The PDK used here is ASAP7 with modified .lib files: the timing, capacitance and power values were changed, while the .lef, .gds and wire RC files are unchanged. All results below are for the modified .lib, and differ from what the original PDK gives.

[config.mk]
export PLATFORM = asap7
export DESIGN_NAME = stk_pipe_dl_flat
export DESIGN_NICKNAME = d
export VERILOG_FILES = /design/src/rtl/stk_pkg.sv /design/src/rtl/stk_pipe_dl_if.sv /design/src/rtl/stk_pipe_dl_fifo.sv /design/src/rtl/stk_pipe_dl.sv /design/src/flat_wrapper.sv
export SDC_FILE = /design/constraint.sdc
export NUM_CORES = 1
export LEC_CHECK = 0
export BUFFER_PORTS_ARGS = -buffer_cell BUFx2_ASAP7_75t_R
export CORE_MARGIN = 1
export CORE_UTILIZATION = 45
export CORNER = TC
export DETAILED_ROUTE_END_ITERATION = 8
export GPL_TIMING_DRIVEN = 0
export HOLD_SLACK_MARGIN = 12.0
export PLACE_DENSITY = 0.65
export SYNTH_ARGS = -nofsm -noshare
export SYNTH_HDL_FRONTEND = slang
export SYNTH_HIERARCHICAL = 1
export SYNTH_MINIMUM_KEEP_SIZE = 0
export SYNTH_SLANG_ARGS = --single-unit
export TC_NLDM_LIB_FILES = /design/modified/asap7sc7p5t_AO_RVT_TT_nldm_211120.lib /design/modified/asap7sc7p5t_INVBUF_RVT_TT_nldm_220122.lib /design/modified/asap7sc7p5t_OA_RVT_TT_nldm_211120.lib /design/modified/asap7sc7p5t_SIMPLE_RVT_TT_nldm_211120.lib /design/modified/asap7sc7p5t_SEQ_RVT_TT_nldm_220123.lib
[constraint.sdc]
# times in ps, capacitances in fF
create_clock -name clk -period 1590 [get_ports clk]
set_clock_uncertainty 20 [all_clocks]
set_input_delay 318 -clock clk [delete_from_list [all_inputs] [get_ports clk]]
set_output_delay 318 -clock clk [all_outputs]
set_load 5 [all_outputs]
[src/rtl/stk_pkg.sv]
// rtl/stk_pkg.sv - shared descriptor-pool types and constants for the stk pipeline
package stk_pkg;
    localparam int BANKS_N        = 4;
    localparam int C_BANK_LINES_N = 64;
    localparam int DESC_N         = BANKS_N * C_BANK_LINES_N;
    localparam int PTR_W          = $clog2(DESC_N);
    localparam int DL_FIFO_N      = 4;

    typedef logic [PTR_W-1:0] ptr_t;
endpackage

[src/rtl/stk_pipe_dl_if.sv]
// rtl/stk_pipe_dl_if.sv - free-in / dealloc-out handshake bundle of the return engine
interface stk_pipe_dl_if;
    import stk_pkg::*;

    logic i_free_vld;
    ptr_t i_free_ptr;
    logic o_free_rdy_r;
    logic o_dealloc_vld_r;
    ptr_t o_dealloc_ptr_r;

    modport slave (
        input  i_free_vld, i_free_ptr,
        output o_free_rdy_r, o_dealloc_vld_r, o_dealloc_ptr_r
    );

    modport master (
        output i_free_vld, i_free_ptr,
        input  o_free_rdy_r, o_dealloc_vld_r, o_dealloc_ptr_r
    );
endinterface

[src/rtl/stk_pipe_dl_fifo.sv]
// rtl/stk_pipe_dl_fifo.sv - flop-based return buffer with registered full/empty
module stk_pipe_dl_fifo
    import stk_pkg::*;
#(
    parameter  int FIFO_N = DL_FIFO_N,
    localparam int OCC_W  = $clog2(FIFO_N + 1),
    localparam int AW     = $clog2(FIFO_N)
) (
    input  logic             clk,
    input  logic             arst_n,
    input  logic             push,
    input  ptr_t             push_ptr,
    input  logic             pop,
    output ptr_t             head,
    output logic [OCC_W-1:0] occupancy,
    output logic             full_r,
    output logic             empty_r
);
    localparam logic [OCC_W-1:0] FULL_OCC = OCC_W'(FIFO_N);

    ptr_t             mem [FIFO_N];
    logic [AW-1:0]    wr_idx;
    logic [AW-1:0]    rd_idx;
    logic [OCC_W-1:0] occ_next;

    always_comb begin
        occ_next = occupancy;
        case ({push, pop})
            2'b10:   occ_next = occupancy + 1'b1;
            2'b01:   occ_next = occupancy - 1'b1;
            default: occ_next = occupancy;
        endcase
    end

    assign head = mem[rd_idx];

    // Indices wrap naturally because FIFO_N is a power of two.
    always_ff @(posedge clk or negedge arst_n) begin
        if (!arst_n) begin
            wr_idx    <= '0;
            rd_idx    <= '0;
            occupancy <= '0;
            full_r    <= 1'b0;
            empty_r   <= 1'b1;
        end else begin
            if (push) wr_idx <= wr_idx + 1'b1;
            if (pop)  rd_idx <= rd_idx + 1'b1;
            occupancy <= occ_next;
            full_r    <= (occ_next == FULL_OCC);
            empty_r   <= (occ_next == '0);
        end
    end

    always_ff @(posedge clk) begin
        if (push) mem[wr_idx] <= push_ptr;
    end
endmodule

[src/rtl/stk_pipe_dl.sv]
// rtl/stk_pipe_dl.sv - descriptor-return engine: buffers freed pointers and drains them to the allocator
module stk_pipe_dl
    import stk_pkg::*;
#(
    parameter  int FIFO_N = DL_FIFO_N,
    parameter  int DESC_N = stk_pkg::DESC_N,
    localparam int CNT_W  = $clog2(DESC_N + 1),
    localparam int OCC_W  = $clog2(FIFO_N + 1)
) (
    input  logic             clk,
    input  logic             arst_n,
    stk_pipe_dl_if.slave     dl,
    input  logic             i_ad_alloc,
    input  logic             i_al_busy_r,
    output logic [CNT_W-1:0] o_live_cnt_r,
    output logic             o_idle_r,
    output logic [1:0]       o_err_r
);
    localparam logic [OCC_W-1:0] FULL_OCC = OCC_W'(FIFO_N);
    localparam logic [CNT_W-1:0] LIVE_MAX = CNT_W'(DESC_N);

    logic             push;
    logic             pop;
    ptr_t             head;
    logic [OCC_W-1:0] occ;
    logic [OCC_W-1:0] occ_next;
    logic             fifo_full;
    logic             fifo_empty;
    logic [CNT_W-1:0] live_next;
    logic [1:0]       err_set;

    assign push = dl.i_free_vld & dl.o_free_rdy_r;
    assign pop  = ~fifo_empty & ~i_al_busy_r;

    stk_pipe_dl_fifo #(.FIFO_N(FIFO_N)) u_fifo (
        .clk       (clk),
        .arst_n    (arst_n),
        .push      (push),
        .push_ptr  (dl.i_free_ptr),
        .pop       (pop),
        .head      (head),
        .occupancy (occ),
        .full_r    (fifo_full),
        .empty_r   (fifo_empty)
    );

    always_comb begin
        occ_next = occ;
        case ({push, pop})
            2'b10:   occ_next = occ + 1'b1;
            2'b01:   occ_next = occ - 1'b1;
            default: occ_next = occ;
        endcase
    end

    // The decrement comes from our own registered return pulse, so it lags the pop by a cycle.
    always_comb begin
        live_next = o_live_cnt_r;
        err_set   = 2'b00;
        case ({i_ad_alloc, dl.o_dealloc_vld_r})
            2'b10: begin
                if (o_live_cnt_r == LIVE_MAX) err_set[1] = 1'b1;
                else                          live_next  = o_live_cnt_r + 1'b1;
            end
            2'b01: begin
                if (o_live_cnt_r == '0) err_set[0] = 1'b1;
                else                    live_next  = o_live_cnt_r - 1'b1;
            end
            default: live_next = o_live_cnt_r;
        endcase
    end

    always_ff @(posedge clk or negedge arst_n) begin
        if (!arst_n) begin
            dl.o_free_rdy_r    <= 1'b1;
            dl.o_dealloc_vld_r <= 1'b0;
            dl.o_dealloc_ptr_r <= '0;
            o_live_cnt_r       <= '0;
            o_idle_r           <= 1'b1;
            o_err_r            <= 2'b00;
        end else begin
            dl.o_free_rdy_r    <= (occ_next < FULL_OCC);
            dl.o_dealloc_vld_r <= pop;
            if (pop) dl.o_dealloc_ptr_r <= head;
            o_live_cnt_r       <= live_next;
            o_idle_r           <= (live_next == '0) && (occ_next == '0) && !pop;
            o_err_r            <= o_err_r | err_set;
        end
    end

    a_no_push_when_full: assert property (@(posedge clk) disable iff (!arst_n)
        !(dl.i_free_vld && !dl.o_free_rdy_r));

    logic unused_full;
    assign unused_full = fifo_full;
endmodule

[src/flat_wrapper.sv]
// flat-port wrapper written by rule: the top's interface ports become plain ports
module stk_pipe_dl_flat import stk_pkg::*;
#(
    parameter  int FIFO_N = DL_FIFO_N,
    parameter  int DESC_N = stk_pkg::DESC_N,
    localparam int CNT_W  = $clog2(DESC_N + 1),
    localparam int OCC_W  = $clog2(FIFO_N + 1)
)
  (clk, arst_n, i_ad_alloc, i_al_busy_r, o_live_cnt_r, o_idle_r, o_err_r, dl_i_free_vld, dl_i_free_ptr, dl_o_free_rdy_r, dl_o_dealloc_vld_r, dl_o_dealloc_ptr_r);
  stk_pipe_dl_if dl_i ();
  input  logic clk;
  input  logic arst_n;
  input  logic i_ad_alloc;
  input  logic i_al_busy_r;
  output logic [CNT_W-1:0] o_live_cnt_r;
  output logic o_idle_r;
  output logic [1:0] o_err_r;
  input wire logic [$bits(dl_i.i_free_vld)-1:0] dl_i_free_vld;
  input wire logic [$bits(dl_i.i_free_ptr)-1:0] dl_i_free_ptr;
  output wire logic [$bits(dl_i.o_free_rdy_r)-1:0] dl_o_free_rdy_r;
  output wire logic [$bits(dl_i.o_dealloc_vld_r)-1:0] dl_o_dealloc_vld_r;
  output wire logic [$bits(dl_i.o_dealloc_ptr_r)-1:0] dl_o_dealloc_ptr_r;
  assign dl_i.i_free_vld = dl_i_free_vld;
  assign dl_i.i_free_ptr = dl_i_free_ptr;
  assign dl_o_free_rdy_r = dl_i.o_free_rdy_r;
  assign dl_o_dealloc_vld_r = dl_i.o_dealloc_vld_r;
  assign dl_o_dealloc_ptr_r = dl_i.o_dealloc_ptr_r;
  stk_pipe_dl #(.FIFO_N(FIFO_N), .DESC_N(DESC_N)) u_core (.clk(clk), .arst_n(arst_n), .dl(dl_i), .i_ad_alloc(i_ad_alloc), .i_al_busy_r(i_al_busy_r), .o_live_cnt_r(o_live_cnt_r), .o_idle_r(o_idle_r), .o_err_r(o_err_r));
endmodule
[asap7_excerpts/config.mk]
# Some lines of asap7/config.mk
# A value set with ?= is a default, which the design's own settings replace.
export DONT_USE_CELLS          = *x1p*_ASAP7* *xp*_ASAP7*
export DONT_USE_CELLS          += SDF* ICG*
export PLACE_DENSITY ?= 0.60
export MIN_ROUTING_LAYER       ?= M2
export MIN_CLK_ROUTING_LAYER   ?= M4
export MAX_ROUTING_LAYER       ?= M7
[asap7_excerpts/tech.lef]
# Some lines of asap7/lef/asap7_tech_1x_201209.lef
LAYER M1
  TYPE ROUTING ;
  DIRECTION VERTICAL ;
  PITCH 0.036 ;
  WIDTH 0.018 ;
END M1
LAYER M2
  TYPE ROUTING ;
  DIRECTION HORIZONTAL ;
  WIDTH 0.018 ;
  PITCH 0.045 0.036 ;
END M2
LAYER M3
  TYPE ROUTING ;
  DIRECTION VERTICAL ;
  PITCH 0.036 ;
  WIDTH 0.018 ;
END M3
LAYER M4
  TYPE ROUTING ;
  DIRECTION HORIZONTAL ;
  PITCH 0.048 ;
  WIDTH 0.024 ;
END M4
LAYER M5
  TYPE ROUTING ;
  DIRECTION VERTICAL ;
  PITCH 0.048 ;
  WIDTH 0.024 ;
END M5
LAYER M6
  TYPE ROUTING ;
  DIRECTION HORIZONTAL ;
  PITCH 0.064 ;
  WIDTH 0.032 ;
END M6
LAYER M7
  TYPE ROUTING ;
  DIRECTION VERTICAL ;
  PITCH 0.064 ;
  WIDTH 0.032 ;
  TYPE ROUTING ;
  DIRECTION VERTICAL ;
END M7
# Some lines of asap7/lef/asap7sc7p5t_28_R_1x_220121a.lef
SITE asap7sc7p5t
  CLASS CORE ;
  SIZE 0.054 BY 0.270 ;
END asap7sc7p5t
[asap7_excerpts/setRC.tcl]
# Some lines of asap7/setRC.tcl
# kohm/um and fF/um, for estimates until the routed wires are extracted.
set_layer_rc -layer M2 -resistance 4.62311E-02 -capacitance 1.84542E-01
set_layer_rc -layer M3 -resistance 3.63251E-02 -capacitance 1.53955E-01
set_layer_rc -layer M4 -resistance 2.03083E-02 -capacitance 1.89434E-01
set_layer_rc -layer M5 -resistance 1.93005E-02 -capacitance 1.71593E-01
set_layer_rc -layer M6 -resistance 1.18619E-02 -capacitance 1.76146E-01
set_layer_rc -layer M7 -resistance 1.25311E-02 -capacitance 1.47030E-01
set_wire_rc -signal -resistance 3.23151E-02 -capacitance 1.73323E-01
set_wire_rc -clock -resistance 5.13971E-02 -capacitance 1.44549E-01
[asap7_excerpts/modified/cells.lib]
/* modified .lib (not the original values) */
/* An excerpt, not the whole library; the values are the modified ones that the flow read. Cells:
   for some kinds of gate, the type with the most instances after synthesis (run 1). Some cells of
   the worst setup path after layout (run 1) are included. Delay tables are given for some arcs of
   that path, cut to the rows and columns near its slews and loads. The other tables are samples,
   cut to their first index points. Units and nominal conditions, the same in each file, are given
   once. Everything else is left out. */
/* /design/modified/asap7sc7p5t_AO_RVT_TT_nldm_211120.lib (modified) */
library (asap7sc7p5t_AO_RVT_TT_nldm_211120) {
  delay_model : table_lookup;
  capacitive_load_unit (1,ff);
  leakage_power_unit : "1pW";
  time_unit : "1ps";
  voltage_unit : "1V";
  input_threshold_pct_fall : 50;
  input_threshold_pct_rise : 50;
  nom_voltage : 0.7;
  output_threshold_pct_fall : 50;
  output_threshold_pct_rise : 50;
  slew_lower_threshold_pct_fall : 10;
  slew_lower_threshold_pct_rise : 10;
  slew_upper_threshold_pct_fall : 90;
  slew_upper_threshold_pct_rise : 90;
  lu_table_template (delay_template_7x7_x1) {
    variable_1 : input_net_transition;
    variable_2 : total_output_net_capacitance;
  }
  power_lut_template (power_template_7x7_x1) {
    variable_1 : input_transition_time;
    variable_2 : total_output_net_capacitance;
  }
  cell (AO21x1_ASAP7_75t_R) {
    area : 0.08748;
    leakage_power () {
      value : 127.4;
    }
    pin (Y) {
      direction : output;
      function : "(A1 * A2) + (B)";
      timing () {
        related_pin : "A1";
        timing_sense : positive_unate;
        timing_type : combinational;
        cell_rise (delay_template_7x7_x1) {
          index_1 ("5, 10");
          index_2 ("0.72, 1.44, 2.88");
          values ( \
            "21.2039, 25.3657, 32.9281", \
            "22.6128, 26.7726, 34.3281" \
          );
        }
      }
      internal_power () {
        related_pin : "B";
        when : "(!A1 * !A2)";
        rise_power (power_template_7x7_x1) {
          index_1 ("5, 10, 20");
          index_2 ("0.72, 1.44");
          values ( \
            "0.186983, 0.194483", \
            "0.179287, 0.186363", \
            "0.171747, 0.17771" \
          );
        }
      }
    }
    pin (A1) {
      direction : input;
      capacitance : 0.639429;
      rise_capacitance : 0.639429;
      fall_capacitance : 0.629601;
    }
    pin (A2) {
      direction : input;
      capacitance : 0.655523;
      rise_capacitance : 0.655523;
      fall_capacitance : 0.655051;
    }
    pin (B) {
      direction : input;
      capacitance : 0.656348;
      rise_capacitance : 0.649186;
      fall_capacitance : 0.656348;
    }
  }
}
/* /design/modified/asap7sc7p5t_INVBUF_RVT_TT_nldm_220122.lib (modified) */
library (asap7sc7p5t_INVBUF_RVT_TT_nldm_211120) {
  lu_table_template (delay_template_7x7_x1) {
    variable_1 : input_net_transition;
    variable_2 : total_output_net_capacitance;
  }
  cell (BUFx2_ASAP7_75t_R) {
    area : 0.0729;
    pin (Y) {
      direction : output;
      function : "A";
      timing () {
        related_pin : "A";
        timing_sense : positive_unate;
        timing_type : combinational;
        cell_rise (delay_template_7x7_x1) {
          index_1 ("20, 40");
          index_2 ("2.88, 5.76");
          values ( \
            "40.3137, 49.8255", \
            "49.0432, 58.6542" \
          );
        }
      }
    }
    pin (A) {
      direction : input;
      capacitance : 0.475508;
      rise_capacitance : 0.475508;
      fall_capacitance : 0.475465;
    }
  }
  cell (BUFx4f_ASAP7_75t_R) {
    area : 0.11664;
    pin (Y) {
      direction : output;
      function : "A";
      timing () {
        related_pin : "A";
        timing_sense : positive_unate;
        timing_type : combinational;
        cell_fall (delay_template_7x7_x1) {
          index_1 ("40, 80, 160");
          index_2 ("5.76, 11.52");
          values ( \
            "51.0075, 59.3913", \
            "64.7952, 73.4332", \
            "83.7863, 93.0176" \
          );
        }
      }
    }
    pin (A) {
      direction : input;
      capacitance : 0.893729;
      rise_capacitance : 0.893729;
      fall_capacitance : 0.893337;
    }
  }
  cell (BUFx6f_ASAP7_75t_R) {
    area : 0.1458;
    leakage_power () {
      value : 802.173;
    }
    pin (Y) {
      direction : output;
      function : "A";
    }
    pin (A) {
      direction : input;
      capacitance : 1.07055;
      rise_capacitance : 1.0695;
      fall_capacitance : 1.07055;
    }
  }
  cell (INVx1_ASAP7_75t_R) {
    area : 0.04374;
    leakage_power () {
      value : 49.1124;
    }
    pin (Y) {
      direction : output;
      function : "!A";
      timing () {
        related_pin : "A";
        timing_sense : negative_unate;
        timing_type : combinational;
        cell_rise (delay_template_7x7_x1) {
          index_1 ("20, 40, 80");
          index_2 ("0.72, 1.44, 2.88");
          values ( \
            "13.9118, 18.3223, 25.3975", \
            "18.8279, 24.8383, 33.8833", \
            "25.3006, 33.748, 46.4888" \
          );
        }
      }
    }
    pin (A) {
      direction : input;
      capacitance : 0.626127;
      rise_capacitance : 0.626127;
      fall_capacitance : 0.625843;
    }
  }
}
/* /design/modified/asap7sc7p5t_OA_RVT_TT_nldm_211120.lib (modified) */
library (asap7sc7p5t_OA_RVT_TT_nldm_211120) {
  lu_table_template (delay_template_7x7_x1) {
    variable_1 : input_net_transition;
    variable_2 : total_output_net_capacitance;
  }
  cell (OA211x2_ASAP7_75t_R) {
    area : 0.11664;
    leakage_power () {
      value : 259.851;
    }
    pin (Y) {
      direction : output;
      function : "(A1 * B * C) + (A2 * B * C)";
      timing () {
        related_pin : "A1";
        timing_sense : positive_unate;
        timing_type : combinational;
        cell_rise (delay_template_7x7_x1) {
          index_1 ("5, 10");
          index_2 ("1.44, 2.88");
          values ( \
            "42.4602, 49.2175", \
            "44.7344, 51.5002" \
          );
        }
      }
    }
    pin (A1) {
      direction : input;
      capacitance : 0.600353;
      rise_capacitance : 0.594241;
      fall_capacitance : 0.600353;
    }
    pin (A2) {
      direction : input;
      capacitance : 0.635797;
      rise_capacitance : 0.635481;
      fall_capacitance : 0.635797;
    }
    pin (B) {
      direction : input;
      capacitance : 0.484389;
      rise_capacitance : 0.484389;
      fall_capacitance : 0.476685;
    }
    pin (C) {
      direction : input;
      capacitance : 0.497478;
      rise_capacitance : 0.497478;
      fall_capacitance : 0.486903;
    }
  }
}
/* /design/modified/asap7sc7p5t_SIMPLE_RVT_TT_nldm_211120.lib (modified) */
library (asap7sc7p5t_SIMPLE_RVT_TT_nldm_211120) {
  lu_table_template (delay_template_7x7_x1) {
    variable_1 : input_net_transition;
    variable_2 : total_output_net_capacitance;
  }
  power_lut_template (power_template_7x7_x1) {
    variable_1 : input_transition_time;
    variable_2 : total_output_net_capacitance;
  }
  cell (AND2x2_ASAP7_75t_R) {
    area : 0.08748;
    leakage_power () {
      value : 287.589;
    }
    pin (Y) {
      direction : output;
      function : "(A * B)";
      timing () {
        related_pin : "A";
        timing_sense : positive_unate;
        timing_type : combinational;
        cell_rise (delay_template_7x7_x1) {
          index_1 ("5, 10, 20");
          index_2 ("1.44, 2.88");
          values ( \
            "30.4135, 36.0217", \
            "32.3093, 37.9006", \
            "35.9225, 41.5042" \
          );
        }
      }
    }
    pin (A) {
      direction : input;
      capacitance : 0.439827;
      rise_capacitance : 0.439827;
      fall_capacitance : 0.427794;
    }
    pin (B) {
      direction : input;
      capacitance : 0.478953;
      rise_capacitance : 0.478683;
      fall_capacitance : 0.478953;
    }
  }
  cell (NAND2x1_ASAP7_75t_R) {
    area : 0.08748;
    leakage_power () {
      value : 80.2872;
    }
    pin (Y) {
      direction : output;
      function : "(!A) + (!B)";
      timing () {
        related_pin : "A";
        timing_sense : negative_unate;
        timing_type : combinational;
        cell_rise (delay_template_7x7_x1) {
          index_1 ("5, 10, 20");
          index_2 ("0.72, 1.44, 2.88");
          values ( \
            "19.7165, 25.3485, 36.3333", \
            "22.9757, 28.7926, 39.7408", \
            "29.9263, 35.6335, 46.7174" \
          );
        }
      }
    }
    pin (A) {
      direction : input;
      capacitance : 0.871361;
      rise_capacitance : 0.871361;
      fall_capacitance : 0.839494;
    }
    pin (B) {
      direction : input;
      capacitance : 0.871491;
      rise_capacitance : 0.870182;
      fall_capacitance : 0.871491;
    }
  }
  cell (NOR2x1_ASAP7_75t_R) {
    area : 0.08748;
    leakage_power () {
      value : 76.3184;
    }
    pin (Y) {
      direction : output;
      function : "(!A * !B)";
      timing () {
        related_pin : "A";
        timing_sense : negative_unate;
        timing_type : combinational;
        cell_rise (delay_template_7x7_x1) {
          index_1 ("5, 10");
          index_2 ("0.72, 1.44, 2.88");
          values ( \
            "11.6802, 15.211, 22.1669", \
            "13.5724, 17.1312, 24.1233" \
          );
        }
      }
      internal_power () {
        related_pin : "B";
        rise_power (power_template_7x7_x1) {
          index_1 ("5, 10, 20");
          index_2 ("0.72, 1.44, 2.88");
          values ( \
            "0.257732, 0.262783, 0.266412", \
            "0.24956, 0.257333, 0.259489", \
            "0.24395, 0.248091, 0.252693" \
          );
        }
      }
    }
    pin (A) {
      direction : input;
      capacitance : 1.38188;
      rise_capacitance : 1.32997;
      fall_capacitance : 1.38188;
    }
    pin (B) {
      direction : input;
      capacitance : 1.40371;
      rise_capacitance : 1.40371;
      fall_capacitance : 1.4003;
    }
  }
  cell (OR3x1_ASAP7_75t_R) {
    area : 0.08748;
    leakage_power () {
      value : 92.8593;
    }
    pin (Y) {
      direction : output;
      function : "(A) + (B) + (C)";
      timing () {
        related_pin : "A";
        timing_sense : positive_unate;
        timing_type : combinational;
        cell_rise (delay_template_7x7_x1) {
          index_1 ("5, 10");
          index_2 ("0.72, 1.44, 2.88");
          values ( \
            "14.103, 17.3469, 23.5115", \
            "15.8792, 19.117, 25.2914" \
          );
        }
      }
    }
    pin (A) {
      direction : input;
      capacitance : 0.65066;
      rise_capacitance : 0.65066;
      fall_capacitance : 0.648353;
    }
    pin (B) {
      direction : input;
      capacitance : 0.608368;
      rise_capacitance : 0.595917;
      fall_capacitance : 0.608368;
    }
    pin (C) {
      direction : input;
      capacitance : 0.608683;
      rise_capacitance : 0.59507;
      fall_capacitance : 0.608683;
    }
  }
  cell (TIEHIx1_ASAP7_75t_R) {
    area : 0.04374;
    leakage_power () {
      value : 1.21003;
    }
    pin (H) {
      direction : output;
      function : "1";
    }
  }
  cell (XNOR2x2_ASAP7_75t_R) {
    area : 0.16038;
    leakage_power () {
      value : 385.555;
    }
    pin (Y) {
      direction : output;
      function : "(A * B) + (!A * !B)";
      timing () {
        related_pin : "A";
        timing_sense : positive_unate;
        timing_type : combinational;
        when : "B";
        cell_rise (delay_template_7x7_x1) {
          index_1 ("5, 10, 20");
          index_2 ("1.44, 2.88, 5.76");
          values ( \
            "45.3585, 53.0134, 66.1593", \
            "47.7501, 55.404, 68.5525", \
            "52.4067, 60.0352, 73.1348" \
          );
        }
      }
    }
    pin (A) {
      direction : input;
      capacitance : 1.06019;
      rise_capacitance : 1.05555;
      fall_capacitance : 1.06019;
    }
    pin (B) {
      direction : input;
      capacitance : 1.02498;
      rise_capacitance : 1.02498;
      fall_capacitance : 0.910989;
    }
  }
}
/* /design/modified/asap7sc7p5t_SEQ_RVT_TT_nldm_220123.lib (modified) */
library (asap7sc7p5t_SEQ_RVT_TT_nldm_220123) {
  lu_table_template (delay_template_7x7) {
    variable_1 : input_net_transition;
    variable_2 : total_output_net_capacitance;
  }
  power_lut_template (passive_power_template_7x1) {
    variable_1 : input_transition_time;
  }
  cell (DFFASRHQNx1_ASAP7_75t_R) {
    area : 0.37908;
    pin (QN) {
      direction : output;
      function : "IQN";
      timing () {
        related_pin : "CLK";
        timing_sense : non_unate;
        timing_type : rising_edge;
        cell_fall (delay_template_7x7) {
          index_1 ("40, 80");
          index_2 ("0.72, 1.44, 2.88, 5.76");
          values ( \
            "112.847, 123.299, 139.573, 163.623", \
            "127.523, 138.009, 154.289, 178.345" \
          );
        }
      }
    }
    pin (CLK) {
      direction : input;
      capacitance : 0.45827;
      rise_capacitance : 0.45827;
      fall_capacitance : 0.456485;
    }
    pin (D) {
      direction : input;
      capacitance : 0.556062;
      rise_capacitance : 0.556062;
      fall_capacitance : 0.553167;
    }
    pin (RESETN) {
      direction : input;
      capacitance : 0.732392;
      rise_capacitance : 0.732392;
      fall_capacitance : 0.729951;
    }
    pin (SETN) {
      direction : input;
      capacitance : 1.06866;
      rise_capacitance : 1.06647;
      fall_capacitance : 1.06866;
    }
    ff (IQN,IQNN) {
      clear : "!SETN";
      clocked_on : "CLK";
      next_state : "!D";
      preset : "!RESETN";
    }
  }
  cell (DFFHQNx1_ASAP7_75t_R) {
    area : 0.2916;
    leakage_power () {
      value : 291.766;
    }
    pin (QN) {
      direction : output;
      function : "IQN";
    }
    pin (CLK) {
      direction : input;
      capacitance : 0.469989;
      rise_capacitance : 0.469722;
      fall_capacitance : 0.469989;
      internal_power () {
        when : "(!D * !QN)";
        fall_power (passive_power_template_7x1) {
          index_1 ("5, 10, 20");
          values ( \
            "0.648436, 0.644558, 0.637892" \
          );
        }
      }
    }
    pin (D) {
      direction : input;
      capacitance : 0.553234;
      rise_capacitance : 0.553234;
      fall_capacitance : 0.550149;
    }
    ff (IQN,IQNN) {
      clocked_on : "CLK";
      next_state : "!D";
    }
  }
}
The following results are with the modified .lib, not the original.
======== Cells and area after synthesis (run 1), for the excerpt's cell types ========
instances and area
  library cell      number  area of all instances (µm²)
  INVx1             55      2.406
  AO21x1            54      4.724
  NOR2x1            46      4.024
  DFFHQNx1          32      9.331
  DFFASRHQNx1       31      11.751
  NAND2x1           15      1.312
  AND2x2            12      1.050
  OR3x1             11      0.962
  OA211x2           10      1.166
  BUFx6f            9       1.312
  XNOR2x2           7       1.123
  BUFx4f            4       0.467
  BUFx2             3       0.219
  TIEHIx1           2       0.087
  other types (29)  77      9.637
  all cells         368     49.572

======== Slew, load and delay along the final worst setup path (run 1) ========
With extracted wires. A load is pins plus wire; the timer also models wire resistance, so a delay can differ from the table's value at that load.
launch
  path kind ............................... register -> output
  clock arrival at the launching flip-flop .. 100.2 ps
arc by arc
  library cell  arc        transitions   wire delay to the input (ps)  input transition (ps)  fanout  output load (fF)  arc delay (ps)  output arrival (ps)
  DFFASRHQNx1   CLK -> QN  rise -> fall  0.0                           45.4                   3       2.09              132.5           232.7
  BUFx4f        A -> Y     fall -> fall  0.1                           59.2                   10      7.48              59.9            292.8
  INVx1         A -> Y     fall -> rise  0.4                           30.3                   3       2.03              24.9            318.2
  BUFx2         A -> Y     rise -> rise  0.1                           30.6                   1       5.25              52.5            370.8
at the end point
  data arrival time ....................... 371.4 ps
  data required time ...................... 1252.0 ps
  path slack .............................. 880.6 ps

The following results are with the modified .lib, not the original.
==> results_tabular.tex, run 1 <==
\begin{tabular}{lr}
\hline
Metric & Value \\
\hline
\multicolumn{2}{l}{\textbf{Floorplan}} \\
Initial Utilization & approximately 46\% \\
Number of rows in the core area & 38 \\
Top-level port count & 35 \\
Placeable core region & 106 um\^{}2 \\
Die Height & 12.4 um \\
X dimension of the die & 12.4 um \\
Area of the die & 154 um\^{}2 \\
\multicolumn{2}{l}{\textbf{Setup path}} \\
CP Launch Type & register \\
CP Capture Type & primary output \\
Data required time of the critical path & 1252 ps \\
Classification of the worst setup path & reg2out \\
R2r startpoint & u\_core/u\_fifo/empty\_r \\
Arrival time at the worst endpoint & 371 ps \\
Maximum net fanout on the critical path & 10 \\
Crit. Startpoint & u\_core/o\_live\_cnt\_r[0] \\
\multicolumn{2}{l}{\textbf{Drt}} \\
Vias & 3185 \\
First-pass DRT Iterations & 2 \\
M2 Wirelength & $\sim$340 um \\
Via density per instance & 6.16 \\
M3 Routed Length & $\sim$420 um \\
DRC violation count after routing & 0 \\
Number of violations reported at the end of detailed-routing iteration 0 & 71 \\
WL M4 & 55 um \\
Avg WL per Cell & between 1.5 and 2 um \\
Aggregate routed wire length & 844 um \\
Uppermost layer routed & M5 \\
Antenna Nets Post-Route & 0 \\
\multicolumn{2}{l}{\textbf{Timing}} \\
Fin worst setup slack & 881 ps \\
Actual slew at the worst max-slew pin & 221 ps \\
Setup repair after global routing missed its margin & no \\
Max-slew headroom at the worst pin & 30.9\% \\
Maximum operating frequency & 1.41 GHz \\
\# setup viols final & 0 \\
Hold Violations, Final & 0 \\
Final worst-path cycle share & 44.6\% \\
Slew Viols, Final & 0 \\
Sum of negative setup slack & 0 ps \\
Period minus WS final & 709 ps \\
\multicolumn{2}{l}{\textbf{Min path}} \\
Class of the tightest hold or removal check & reg2reg \\
Hold Startpoint & u\_core/o\_err\_r[0] \\
\multicolumn{2}{l}{\textbf{Pwr}} \\
Int Pwr & 0.219 mW \\
Max VDD drop & between 1500 and 2000 uV \\
Switching portion of total power & 33.7\% \\
Clk network pwr share & 10.0\% \\
Leakage power of the design & 61.2 nW \\
Portion of total power attributed to combinational logic & 56.9\% \\
Power per unit of standard cell area & 5870 nW/um\^{}2 \\
Net Sw Power & approximately 0.11 mW \\
Flop pwr share & 33.1\% \\
\multicolumn{2}{l}{\textbf{Run}} \\
Max cap viols & 0 \\
\multicolumn{2}{l}{\textbf{Global routing}} \\
Total global-route track usage & roughly 7\% \\
GRT Residual Overflow & 0 \\
Wire length of the first global-routing pass & approximately 1.4 mm \\
Pin count of the biggest net entering global routing & 31 \\
Number of global-route vias before repair & 2985 \\
\multicolumn{2}{l}{\textbf{Placed design}} \\
Final weighted congestion in routability-driven placement & 0.521 \\
Port Buffer Count & 33 \\
HPWL reported at the end of detailed placement & 622 um \\
Setup WS pre-CTS & 828 ps \\
\multicolumn{2}{l}{\textbf{Outcome}} \\
Status & finished, final reports clean \\
\multicolumn{2}{l}{\textbf{Layout}} \\
Diodes inserted & 0 \\
Nets & 449 \\
Area Growth Syn to Fin & 15.0\% \\
Fill cell count & 610 \\
Final core area utilization & a little over half \\
Fraction of layout instances using a drive strength above 1 & 29.9\% \\
\multicolumn{2}{l}{\textbf{Clock tree}} \\
Number of gates given a new drive strength after cts & 0 \\
Clock input transition at the sequential cells of the worst setup and hold paths & a little under 50 ps \\
Number of sinks handled by clock tree synthesis & 62 \\
Number of buffers added for setup after CTS & 0 \\
Buffers from clock root to sink, at most & 2 \\
Clock latency of the later-clocked register in the worst-skew pair & 104 ps \\
TritonCTS clock tree & done \\
\# hold bufs at CTS & 0 \\
Number of H-tree levels & 3 \\
Number of buffers added by the clock tree synthesis step & 9 \\
Buffer type at the clock tree root & BUFx2\_ASAP7\_75t\_R \\
\multicolumn{2}{l}{\textbf{Yosys}} \\
Cell area after technology mapping & 48.9 um\^{}2 \\
Count of warnings emitted by yosys & 34 \\
Synth Area per Inst & 0.134 um\^{}2 \\
Count of mapped cells out of synthesis & roughly 360 \\
\hline
\end{tabular}
critical path, stage by stage, from the launching register on:
cell                     delay [ps]
DFFASRHQNx1_ASAP7_75t_R         133
BUFx4f_ASAP7_75t_R               60
INVx1_ASAP7_75t_R                25
BUFx2_ASAP7_75t_R                53
state kept, by name (all words and copies together), names as in the netlist:
| name | cells |
|---|---|
| u_core/dl.o_dealloc_ptr_r | 8 |
| u_core/u_fifo/occupancy | 3 |
| u_core/o_live_cnt_r | 9 |
| u_core/u_fifo/wr_idx | 2 |
| u_core/dl.o_free_rdy_r | 1 |
| u_core/o_err_r | 2 |
| u_core/u_fifo/empty_r | 1 |
| u_core/dl.o_dealloc_vld_r | 1 |
| u_core/u_fifo/mem | 32 |
| u_core/o_idle_r | 1 |
| u_core/u_fifo/rd_idx | 2 |
power groups by stage:
stage / Sequential [mW] / Clock, mW / Combinational [mW]
2_1_floorplan: 0.110 / 0 / 0.167
3_3_place_gp: 0.112 / 0 / 0.187
3_5_place_dp: 0.112 / 0 / 0.188
4_1_cts: 0.109 / 0.0336 / 0.188
5_1_grt: 0.111 / 0.0350 / 0.195
6_report: 0.109 / 0.0330 / 0.188
final timing paths:
path | end | cells after the start | slack (ps)
max in group asynchronous | u_core/u_fifo/empty_r | 1 | 1205
min in group asynchronous | u_core/u_fifo/wr_idx[0] | 1 | 194
worst max-delay path | o_live_cnt_r[0] | 3 | 881
worst min-delay path | u_core/o_err_r[0] | 1 | 84
worst max register to register | u_core/u_fifo/occupancy[0] | 7 | 1043
worst min register to register | u_core/o_err_r[0] | 1 | 84
layout make-up:
class                   instances  area, um^2  area share, %
plain buffers                  26        3.57           6.36
clock buffers                  13        1.27           2.26
clock inverters                 3       0.204          0.363
inverters                      55        2.42           4.31
multi-input cells             219        22.1           39.3
flip-flops and latches         62        20.7           36.8
well taps                      76        2.22           3.94
tie cells                      30        1.31           2.33
repair buffers                 33        2.41           4.28
placed cells by master (no fill, tap or decap), types with 2 or more instances in the layout:
master,instances
AND2x2_ASAP7_75t_R,12
AND3x1_ASAP7_75t_R,11
AND4x2_ASAP7_75t_R,2
AND5x1_ASAP7_75t_R,3
AO21x1_ASAP7_75t_R,53
AO21x2_ASAP7_75t_R,5
AO32x1_ASAP7_75t_R,3
AOI211x1_ASAP7_75t_R,3
BUFx12f_ASAP7_75t_R,4
BUFx2_ASAP7_75t_R,47
BUFx3_ASAP7_75t_R,6
BUFx4f_ASAP7_75t_R,4
BUFx6f_ASAP7_75t_R,10
DFFASRHQNx1_ASAP7_75t_R,30
DFFHQNx1_ASAP7_75t_R,32
INVx1_ASAP7_75t_R,54
INVx2_ASAP7_75t_R,3
NAND2x1_ASAP7_75t_R,15
NAND3x1_ASAP7_75t_R,2
NOR2x1_ASAP7_75t_R,46
NOR3x1_ASAP7_75t_R,2
OA211x2_ASAP7_75t_R,10
OA21x2_ASAP7_75t_R,8
OAI21x1_ASAP7_75t_R,4
OR2x2_ASAP7_75t_R,3
OR3x1_ASAP7_75t_R,11
OR4x1_ASAP7_75t_R,4
TIEHIx1_ASAP7_75t_R,30
XNOR2x1_ASAP7_75t_R,2
XNOR2x2_ASAP7_75t_R,7
through the flow:
stage / instance area [um^2] / hold WS [ps] / cells / power (mW)
floorplan: 50.1 / 82.0 / 392 / 0.278
global placement: 54.7 / 85.4 / 501 / 0.298
detailed placement: 54.7 / 86.6 / 501 / 0.300
CTS: 56.2 / 84.6 / 517 / 0.331
global route: 56.2 / 89.6 / 517 / 0.341
finish: 56.2 / 84.3 / 517 / 0.330
metal layers:
metal | global-route usage, % | up-vias
M5 | 2.50 | 0
M3 | 14.5 | 126
M7 | 0 | -
M6 | 0 | 0
M4 | 2.37 | 26
M2 | 14.9 | 1737
M1 | - | 1296
Power figures use the tool's default switching activity.
==> run 2, diff against run 1 <==
==> constraint.sdc (replaced) <==
# times in ps, capacitances in fF
create_clock -name clk -period 690 [get_ports clk]
set_clock_uncertainty 20 [all_clocks]
set_input_delay 138 -clock clk [delete_from_list [all_inputs] [get_ports clk]]
set_output_delay 138 -clock clk [all_outputs]
set_load 5 [all_outputs]
The following results are with the modified .lib, not the original.
==> run 2 against run 1 <==
  * Critical endpoint is now u_core/u_fifo/occupancy[0]
  * Non-clock buffer count is 1 higher
  * Sequential share of layout area hardly changed
  * Setup slack worse by 740 ps
==> results_tabular.tex, run 2 (synthesized netlist as in run 1, its figures left out) <==
\begin{tabular}{lr}
\hline
Metric & Value \\
\hline
\multicolumn{2}{l}{\textbf{Global routing}} \\
Number of global-route vias before repair & 2985 (unchanged) \\
Total global-route track usage & 7.03\% (unchanged) \\
Wire length of the first global-routing pass & 1.36 mm (unchanged) \\
Pin count of the biggest net entering global routing & 31 (unchanged) \\
GRT Residual Overflow & 0 (unchanged) \\
\multicolumn{2}{l}{\textbf{Clock tree}} \\
TritonCTS clock tree & done (unchanged) \\
Number of gates given a new drive strength after cts & 0 (unchanged) \\
Buffers from clock root to sink, at most & 2 (unchanged) \\
Number of sinks handled by clock tree synthesis & 62 (unchanged) \\
Buffer type at the clock tree root & BUFx2\_ASAP7\_75t\_R (unchanged) \\
Number of H-tree levels & 3 (unchanged) \\
Clock latency of the later-clocked register in the worst-skew pair & 104 ps (about the same) \\
Clock input transition at the sequential cells of the worst setup and hold paths & 54 ps (was 49 ps) \\
Number of buffers added by the clock tree synthesis step & 9 (unchanged) \\
\multicolumn{2}{l}{\textbf{Pwr}} \\
Max VDD drop & 3910 uV (was 1700 uV) \\
Power per unit of standard cell area & 13500 nW/um\^{}2 (was 5870 nW/um\^{}2) \\
Leakage power of the design & 61.4 nW (was 61.2 nW) \\
\multicolumn{2}{l}{\textbf{Timing}} \\
Slew Viols, Final & 0 (unchanged) \\
\# setup viols final & 0 (unchanged) \\
Setup repair after global routing missed its margin & no (unchanged) \\
Actual slew at the worst max-slew pin & 214 ps (was 221 ps) \\
Period minus WS final & 547 ps \\
Max-slew headroom at the worst pin & 33.0\% (was 30.9\%) \\
Worst hold slack & 33.7 ps (was 84.3 ps) \\
Maximum operating frequency & between 1.5 and 2 GHz \\
Final worst-path cycle share & between 70\% and 80\% \\
Fin worst setup slack & 143 ps (was 881 ps) \\
Sum of negative setup slack & 0 ps (unchanged) \\
Hold Violations, Final & 0 (unchanged) \\
\multicolumn{2}{l}{\textbf{Drt}} \\
Number of violations reported at the end of detailed-routing iteration 0 & 48 (was 71) \\
Avg WL per Cell & 1.63 um (about the same) \\
First-pass DRT Iterations & 3 (was 2) \\
DRC violation count after routing & 0 (unchanged) \\
Via density per instance & 6.16 (about the same) \\
Vias & 3190 (was 3185) \\
Antenna Nets Post-Route & 0 (unchanged) \\
Aggregate routed wire length & 843 um (was 844 um) \\
\multicolumn{2}{l}{\textbf{Floorplan}} \\
Placeable core region & 106 um\^{}2 (unchanged) \\
Number of rows in the core area & 38 (unchanged) \\
Top-level port count & 35 (unchanged) \\
Area of the die & 154 um\^{}2 (unchanged) \\
Initial Utilization & 46.0\% (unchanged) \\
X dimension of the die & 12.4 um (unchanged) \\
Die Height & 12.4 um (unchanged) \\
\multicolumn{2}{l}{\textbf{Setup path}} \\
Worst Setup EP & u\_core/u\_fifo/occupancy[0] (was o\_live\_cnt\_r[0]) \\
Maximum net fanout on the critical path & 11 (was 10) \\
Data required time of the critical path & 742 ps (was 1252 ps) \\
CP Launch Type & register (unchanged) \\
Classification of the worst setup path & reg2reg (was reg2out) \\
Crit. Startpoint & u\_core/u\_fifo/empty\_r (was u\_core/o\_live\_cnt\_r[0]) \\
CP Capture Type & register (was primary output) \\
Arrival time at the worst endpoint & 599 ps (was 371 ps) \\
Setup slack on the worst flop-to-flop path & 143 ps (was 1043 ps) \\
R2r startpoint & u\_core/u\_fifo/empty\_r (unchanged) \\
Endpoint of the most critical register-to-register path & u\_core/u\_fifo/occupancy[0] (unchanged) \\
Count of cells along the worst register-to-register path & 7 (unchanged) \\
\multicolumn{2}{l}{\textbf{Placed design}} \\
Setup WS pre-CTS & 108 ps (was 828 ps) \\
Port Buffer Count & 33 (unchanged) \\
Final weighted congestion in routability-driven placement & 0.521 (unchanged) \\
HPWL reported at the end of detailed placement & 622 um (unchanged) \\
Placed insts & 501 (unchanged) \\
\multicolumn{2}{l}{\textbf{Layout}} \\
Register bank with the most flops & u\_core/u\_fifo/mem (unchanged) \\
Area Growth Syn to Fin & 15.1\% (was 15.0\%) \\
Fraction of layout instances using a drive strength above 1 & 30.1\% (was 29.9\%) \\
Largest registers & u\_core/u\_fifo/mem (32), u\_core/o\_live\_cnt\_r (9), u\_core/dl.o\_dealloc\_ptr\_r (8) (unchanged) \\
Max reg flops & 32 (unchanged) \\
Count of placed standard cells in the final layout, fillers left out & 518 (was 517) \\
Fill cell count & 612 (was 610) \\
Nets & 450 (was 449) \\
Most used cells in the layout excluding fill and tap cells & 54 x INVx1\_ASAP7\_75t\_R, 53 x AO21x1\_ASAP7\_75t\_R, 48 x BUFx2\_ASAP7\_75t\_R (was 54 x INVx1\_ASAP7\_75t\_R, 53 x AO21x1\_ASAP7\_75t\_R, 47 x BUFx2\_ASAP7\_75t\_R) \\
Most common library cell in the layout ignoring fill and taps & INVx1\_ASAP7\_75t\_R (unchanged) \\
Diodes inserted & 0 (unchanged) \\
\multicolumn{2}{l}{\textbf{Min path}} \\
Class of the tightest hold or removal check & in2reg (was reg2reg) \\
Number of stages on the worst hold path & 2 (was 1) \\
\multicolumn{2}{l}{\textbf{Outcome}} \\
Status & finished, final reports clean (unchanged) \\
\multicolumn{2}{l}{\textbf{Run}} \\
Max cap viols & 0 (unchanged) \\
\hline
\end{tabular}
## run 2: cell types whose count changed in the layout (fill, tap and decap cells not counted)
| cell | previous run | this run |
|---|---|---|
| BUFx2_ASAP7_75t_R | 47 | 48 |
## run 2: power breakdown
part	switching, mW	leakage [nW]	internal [mW]
Combinational	0.180	42.4	0.252
Clock	0.0383	3.07	0.0381
Sequential	0.0379	15.9	0.214
## run 2: layout make-up
cell class,instances,area [um^2],share of cell area (%)
Tie cell,30,1.31,2.33
Inverter,55,2.42,4.30
Buffer,26,3.57,6.35
Clock inverter,3,0.204,0.363
Timing Repair Buffer,34,2.48,4.40
Clock buffer,13,1.27,2.25
Tap cell,76,2.22,3.94
Multi-Input combinational cell,219,22.1,39.3
Sequential cell,62,20.7,36.8
## run 2: critical path: stages (launching register included)
cell                     delay (ps)
DFFASRHQNx1_ASAP7_75t_R         122
INVx1_ASAP7_75t_R                30
OR2x2_ASAP7_75t_R                28
BUFx2_ASAP7_75t_R                49
INVx1_ASAP7_75t_R                62
BUFx4f_ASAP7_75t_R               67
XOR2x2_ASAP7_75t_R               81
XNOR2x2_ASAP7_75t_R              57
## run 2: what timing repair did
item                                   CTS  global route
setup buffers                            0             0
endpoints found under the hold margin    0             4
hold buffers                             0             1
## run 2: metal layers
| metal | share of wire (%) | vias to the layer above | track usage, % | wire length, um |
|---|---|---|---|---|
| M7 | 0 | - | 0 | 0 |
| M4 | 5.9 | 26 | 2.37 | 50 |
| M2 | 41 | 1746 | 14.9 | 342 |
| M1 | - | 1298 | - | - |
| M3 | 50 | 120 | 14.5 | 425 |
| M5 | 3.0 | 0 | 2.50 | 25 |
| M6 | 0 | 0 | 0 | 0 |
## run 2: worst min path at each step
stage / slack [ps] / start / endpoint
5_1_grt: 23 / dl_i_free_ptr[5] / u_core/u_fifo/mem[2][5]
3_5_place_dp: 87 / u_core/o_err_r[0] / u_core/o_err_r[0]
6_report: 34 / dl_i_free_ptr[5] / u_core/u_fifo/mem[2][5]
3_3_place_gp: 85 / u_core/o_err_r[0] / u_core/o_err_r[0]
2_1_floorplan: 70 / arst_n / u_core/dl.o_free_rdy_r
4_1_cts: 15 / arst_n / u_core/u_fifo/wr_idx[1]
## run 2: through the flow
stage,area (um^2),power [mW],util (%)
2_1_floorplan,50.1,0.639,-
3_5_place_dp,54.7,0.690,51.5
6_report,56.3,0.760,52.9
5_1_grt,56.3,0.785,52.9
4_1_cts,56.2,0.764,52.8
3_3_place_gp,54.7,0.687,51.5
==> run 3, diff against run 2 <==
==> constraint.sdc (replaced) <==
# times in ps, capacitances in fF
create_clock -name clk -period 520 [get_ports clk]
set_clock_uncertainty 20 [all_clocks]
set_input_delay 104 -clock clk [delete_from_list [all_inputs] [get_ports clk]]
set_output_delay 104 -clock clk [all_outputs]
set_load 5 [all_outputs]
The following results are with the modified .lib, not the original.
==> run 3 against run 2 <==
  * The flow now finishes with violations (setup timing)
  * Clock power increased by 12%
  * Register-to-register slack got worse by 150 ps
  * Critical endpoint is now u_core/o_idle_r
  * Largest cell class unchanged
  * Cell count increased by 5.0%
  * First-iteration DRC count decreased by 8.3%
==> results_tabular.tex, run 3 (synthesized netlist as in run 1, its figures left out) <==
\begin{tabular}{lr}
\hline
Metric & Value \\
\hline
\multicolumn{2}{l}{\textbf{Outcome}} \\
Status & finished with violations (was finished, final reports clean) \\
Violated checks & setup timing \\
\multicolumn{2}{l}{\textbf{Setup path}} \\
CP Capture Type & register (unchanged) \\
Classification of the worst setup path & reg2reg (unchanged) \\
Crit path max-delay cell type & DFFASRHQNx1\_ASAP7\_75t\_R (unchanged) \\
CP Launch Type & register (unchanged) \\
Maximum net fanout on the critical path & 7 (was 11) \\
Data required time of the critical path & 573 ps (was 742 ps) \\
Crit-path cells & BUFx6f, AND4x2, AO31x2, OA21x2, XNOR2x1, AOI211x1, AND5x1 (was INVx1, OR2x2, BUFx2, INVx1, BUFx4f, XOR2x2, XNOR2x2) \\
Largest incremental delay on the critical path & 124 ps (was 122 ps) \\
Top delay family on crit path & compound AO/OA/AOI/OAI gates (was buffers and inverters) \\
Bufs and invs on worst path & 1 (was 4) \\
Arrival time at the worst endpoint & 577 ps (was 599 ps) \\
\multicolumn{2}{l}{\textbf{Timing}} \\
Setup repair after global routing missed its margin & yes (was no) \\
Max-slew headroom at the worst pin & 31.6\% (was 33.0\%) \\
Slew Viols, Final & 0 (unchanged) \\
Maximum operating frequency & 1.91 GHz (was 1.83 GHz) \\
Actual slew at the worst max-slew pin & 219 ps (was 214 ps) \\
Fin worst setup slack & -4.48 ps (was 143 ps) \\
Final worst-path cycle share & 101\% (was 79.3\%) \\
Period minus WS final & 524 ps (was 547 ps) \\
\# setup viols final & 1 (was 0) \\
Worst hold slack & 23.3 ps (was 33.7 ps) \\
Hold Violations, Final & 0 (unchanged) \\
\multicolumn{2}{l}{\textbf{Floorplan}} \\
X dimension of the die & 12.4 um (unchanged) \\
Top-level port count & 35 (unchanged) \\
Initial Utilization & 46.0\% (unchanged) \\
Placeable core region & 106 um\^{}2 (unchanged) \\
Number of rows in the core area & 38 (unchanged) \\
Area of the die & 154 um\^{}2 (unchanged) \\
Die Height & 12.4 um (unchanged) \\
\multicolumn{2}{l}{\textbf{Clock tree}} \\
Clock latency of the later-clocked register in the worst-skew pair & 104 ps (about the same) \\
TritonCTS clock tree & done (unchanged) \\
Number of buffers added by the clock tree synthesis step & 9 (unchanged) \\
Buffers from clock root to sink, at most & 2 (unchanged) \\
Buffer type at the clock tree root & BUFx2\_ASAP7\_75t\_R (unchanged) \\
Number of sinks handled by clock tree synthesis & 62 (unchanged) \\
Clock input transition at the sequential cells of the worst setup and hold paths & 55 ps (was 54 ps) \\
Number of H-tree levels & 3 (unchanged) \\
\multicolumn{2}{l}{\textbf{Placed design}} \\
Port Buffer Count & 33 (unchanged) \\
Final weighted congestion in routability-driven placement & 0.525 (was 0.521) \\
HPWL reported at the end of detailed placement & 625 um (was 622 um) \\
Placed insts & 501 (unchanged) \\
Setup WS pre-CTS & -34.4 ps (was 108 ps) \\
\multicolumn{2}{l}{\textbf{Layout}} \\
Most used cells in the layout excluding fill and tap cells & 53 x AO21x1\_ASAP7\_75t\_R, 50 x BUFx2\_ASAP7\_75t\_R, 49 x INVx1\_ASAP7\_75t\_R (was 54 x INVx1\_ASAP7\_75t\_R, 53 x AO21x1\_ASAP7\_75t\_R, 48 x BUFx2\_ASAP7\_75t\_R) \\
Largest registers & u\_core/u\_fifo/mem (32), u\_core/o\_live\_cnt\_r (9), u\_core/dl.o\_dealloc\_ptr\_r (8) (unchanged) \\
Register bank with the most flops & u\_core/u\_fifo/mem (unchanged) \\
Max reg flops & 32 (unchanged) \\
Most common library cell in the layout ignoring fill and taps & AO21x1\_ASAP7\_75t\_R (was INVx1\_ASAP7\_75t\_R) \\
Count of placed standard cells in the final layout, fillers left out & 544 (was 518) \\
Area Growth Syn to Fin & 21.1\% (was 15.1\%) \\
Diodes inserted & 0 (unchanged) \\
Nets & 476 (was 450) \\
Fraction of layout instances using a drive strength above 1 & 35.7\% (was 30.1\%) \\
\multicolumn{2}{l}{\textbf{Drt}} \\
Vias & 3284 (was 3190) \\
Number of violations reported at the end of detailed-routing iteration 0 & 44 (was 48) \\
DRC violation count after routing & 0 (unchanged) \\
Via density per instance & 6.04 (was 6.16) \\
First-pass DRT Iterations & 4 (was 3) \\
Aggregate routed wire length & 865 um (was 843 um) \\
Avg WL per Cell & 1.59 um (was 1.63 um) \\
Antenna Nets Post-Route & 0 (unchanged) \\
\multicolumn{2}{l}{\textbf{Run}} \\
Max cap viols & 0 (unchanged) \\
\multicolumn{2}{l}{\textbf{Global routing}} \\
Wire length of the first global-routing pass & 1.44 mm (was 1.36 mm) \\
Pin count of the biggest net entering global routing & 31 (unchanged) \\
GRT Residual Overflow & 0 (unchanged) \\
Number of global-route vias before repair & 3113 (was 2985) \\
Total global-route track usage & 7.37\% (was 7.03\%) \\
\multicolumn{2}{l}{\textbf{Pwr}} \\
Leakage power of the design & 68.1 nW (was 61.4 nW) \\
Max VDD drop & 5320 uV (was 3910 uV) \\
Power per unit of standard cell area & 17700 nW/um\^{}2 (was 13500 nW/um\^{}2) \\
\multicolumn{2}{l}{\textbf{Min path}} \\
Class of the tightest hold or removal check & in2reg (unchanged) \\
\hline
\end{tabular}
[run 3: layout make-up]
| type | instances | area, um^2 |
|---|---|---|
| buffer | 25 | 3.56 |
| clock buffer | 12 | 0.948 |
| clock inverter | 4 | 0.277 |
| fill | 579 | 47.2 |
| inverter | 55 | 2.51 |
| multi-input combinational | 219 | 22.5 |
| sequential | 62 | 20.7 |
| tap | 76 | 2.22 |
| tie | 30 | 1.31 |
| timing repair buffer | 61 | 5.13 |
[run 3: worst paths after layout]
check | slack [ps] | start | to | depth (start not counted)
max | -4 | u_core/o_live_cnt_r[2] | u_core/o_idle_r | 7
min | 23 | i_al_busy_r | u_core/dl.o_dealloc_vld_r | 3
max reg2reg | -4 | u_core/o_live_cnt_r[2] | u_core/o_idle_r | 7
min reg2reg | 85 | u_core/o_err_r[0] | u_core/o_err_r[0] | 1
max in group asynchronous | 296 | arst_n | u_core/u_fifo/empty_r | 3
min in group asynchronous | 39 | arst_n | u_core/u_fifo/wr_idx[1] | 3
[run 3: worst reg2reg max path, stage delays in order (launching register included)]
cell and delay [ps]:
DFFASRHQNx1_ASAP7_75t_R 124, BUFx6f_ASAP7_75t_R 48, AND4x2_ASAP7_75t_R 43, AO31x2_ASAP7_75t_R 51, OA21x2_ASAP7_75t_R 59, XNOR2x1_ASAP7_75t_R 55, AOI211x1_ASAP7_75t_R 29, AND5x1_ASAP7_75t_R 66
[run 3: power breakdown]
part	internal, mW	total (mW)	switching, mW	leakage, nW
logic	0.378	0.630	0.252	50.1
registers	0.284	0.333	0.0495	15.9
clock network	0.0356	0.0857	0.0501	2.11
total	0.697	1.05	0.352	68.1
[run 3: repair_timing]
item / in CTS / in global routing
hold endpoints to repair: 57 / 20
gates resized for setup: 5 / 17
hold buffers: 9 / 2
setup buffers: 17 / 0
setup endpoints to repair: 5 / 7
pin swaps: 8 / 6
[run 3: metal layers]
metal | track usage, % | wire, um | vias up
M1 | - | - | 1349
M2 | 16.3 | 344 | 1781
M3 | 14.9 | 436 | 125
M4 | 2.45 | 62 | 25
M5 | 2.42 | 21 | 2
M6 | 0 | 0 | 2
M7 | 0 | 0 | -
[run 3: through the flow]
step | area (um^2) | utilization [%] | total power [mW] | TNS (ps)
2_1_floorplan | 50.1 | - | 0.850 | 0
3_3_place_gp | 54.8 | 51.5 | 0.914 | -101
3_5_place_dp | 54.8 | 51.5 | 0.918 | -125
4_1_cts | 58.4 | 54.9 | 1.04 | -8.18
5_1_grt | 59.2 | 55.6 | 1.09 | -13.7
6_report | 59.2 | 55.6 | 1.05 | -4.48
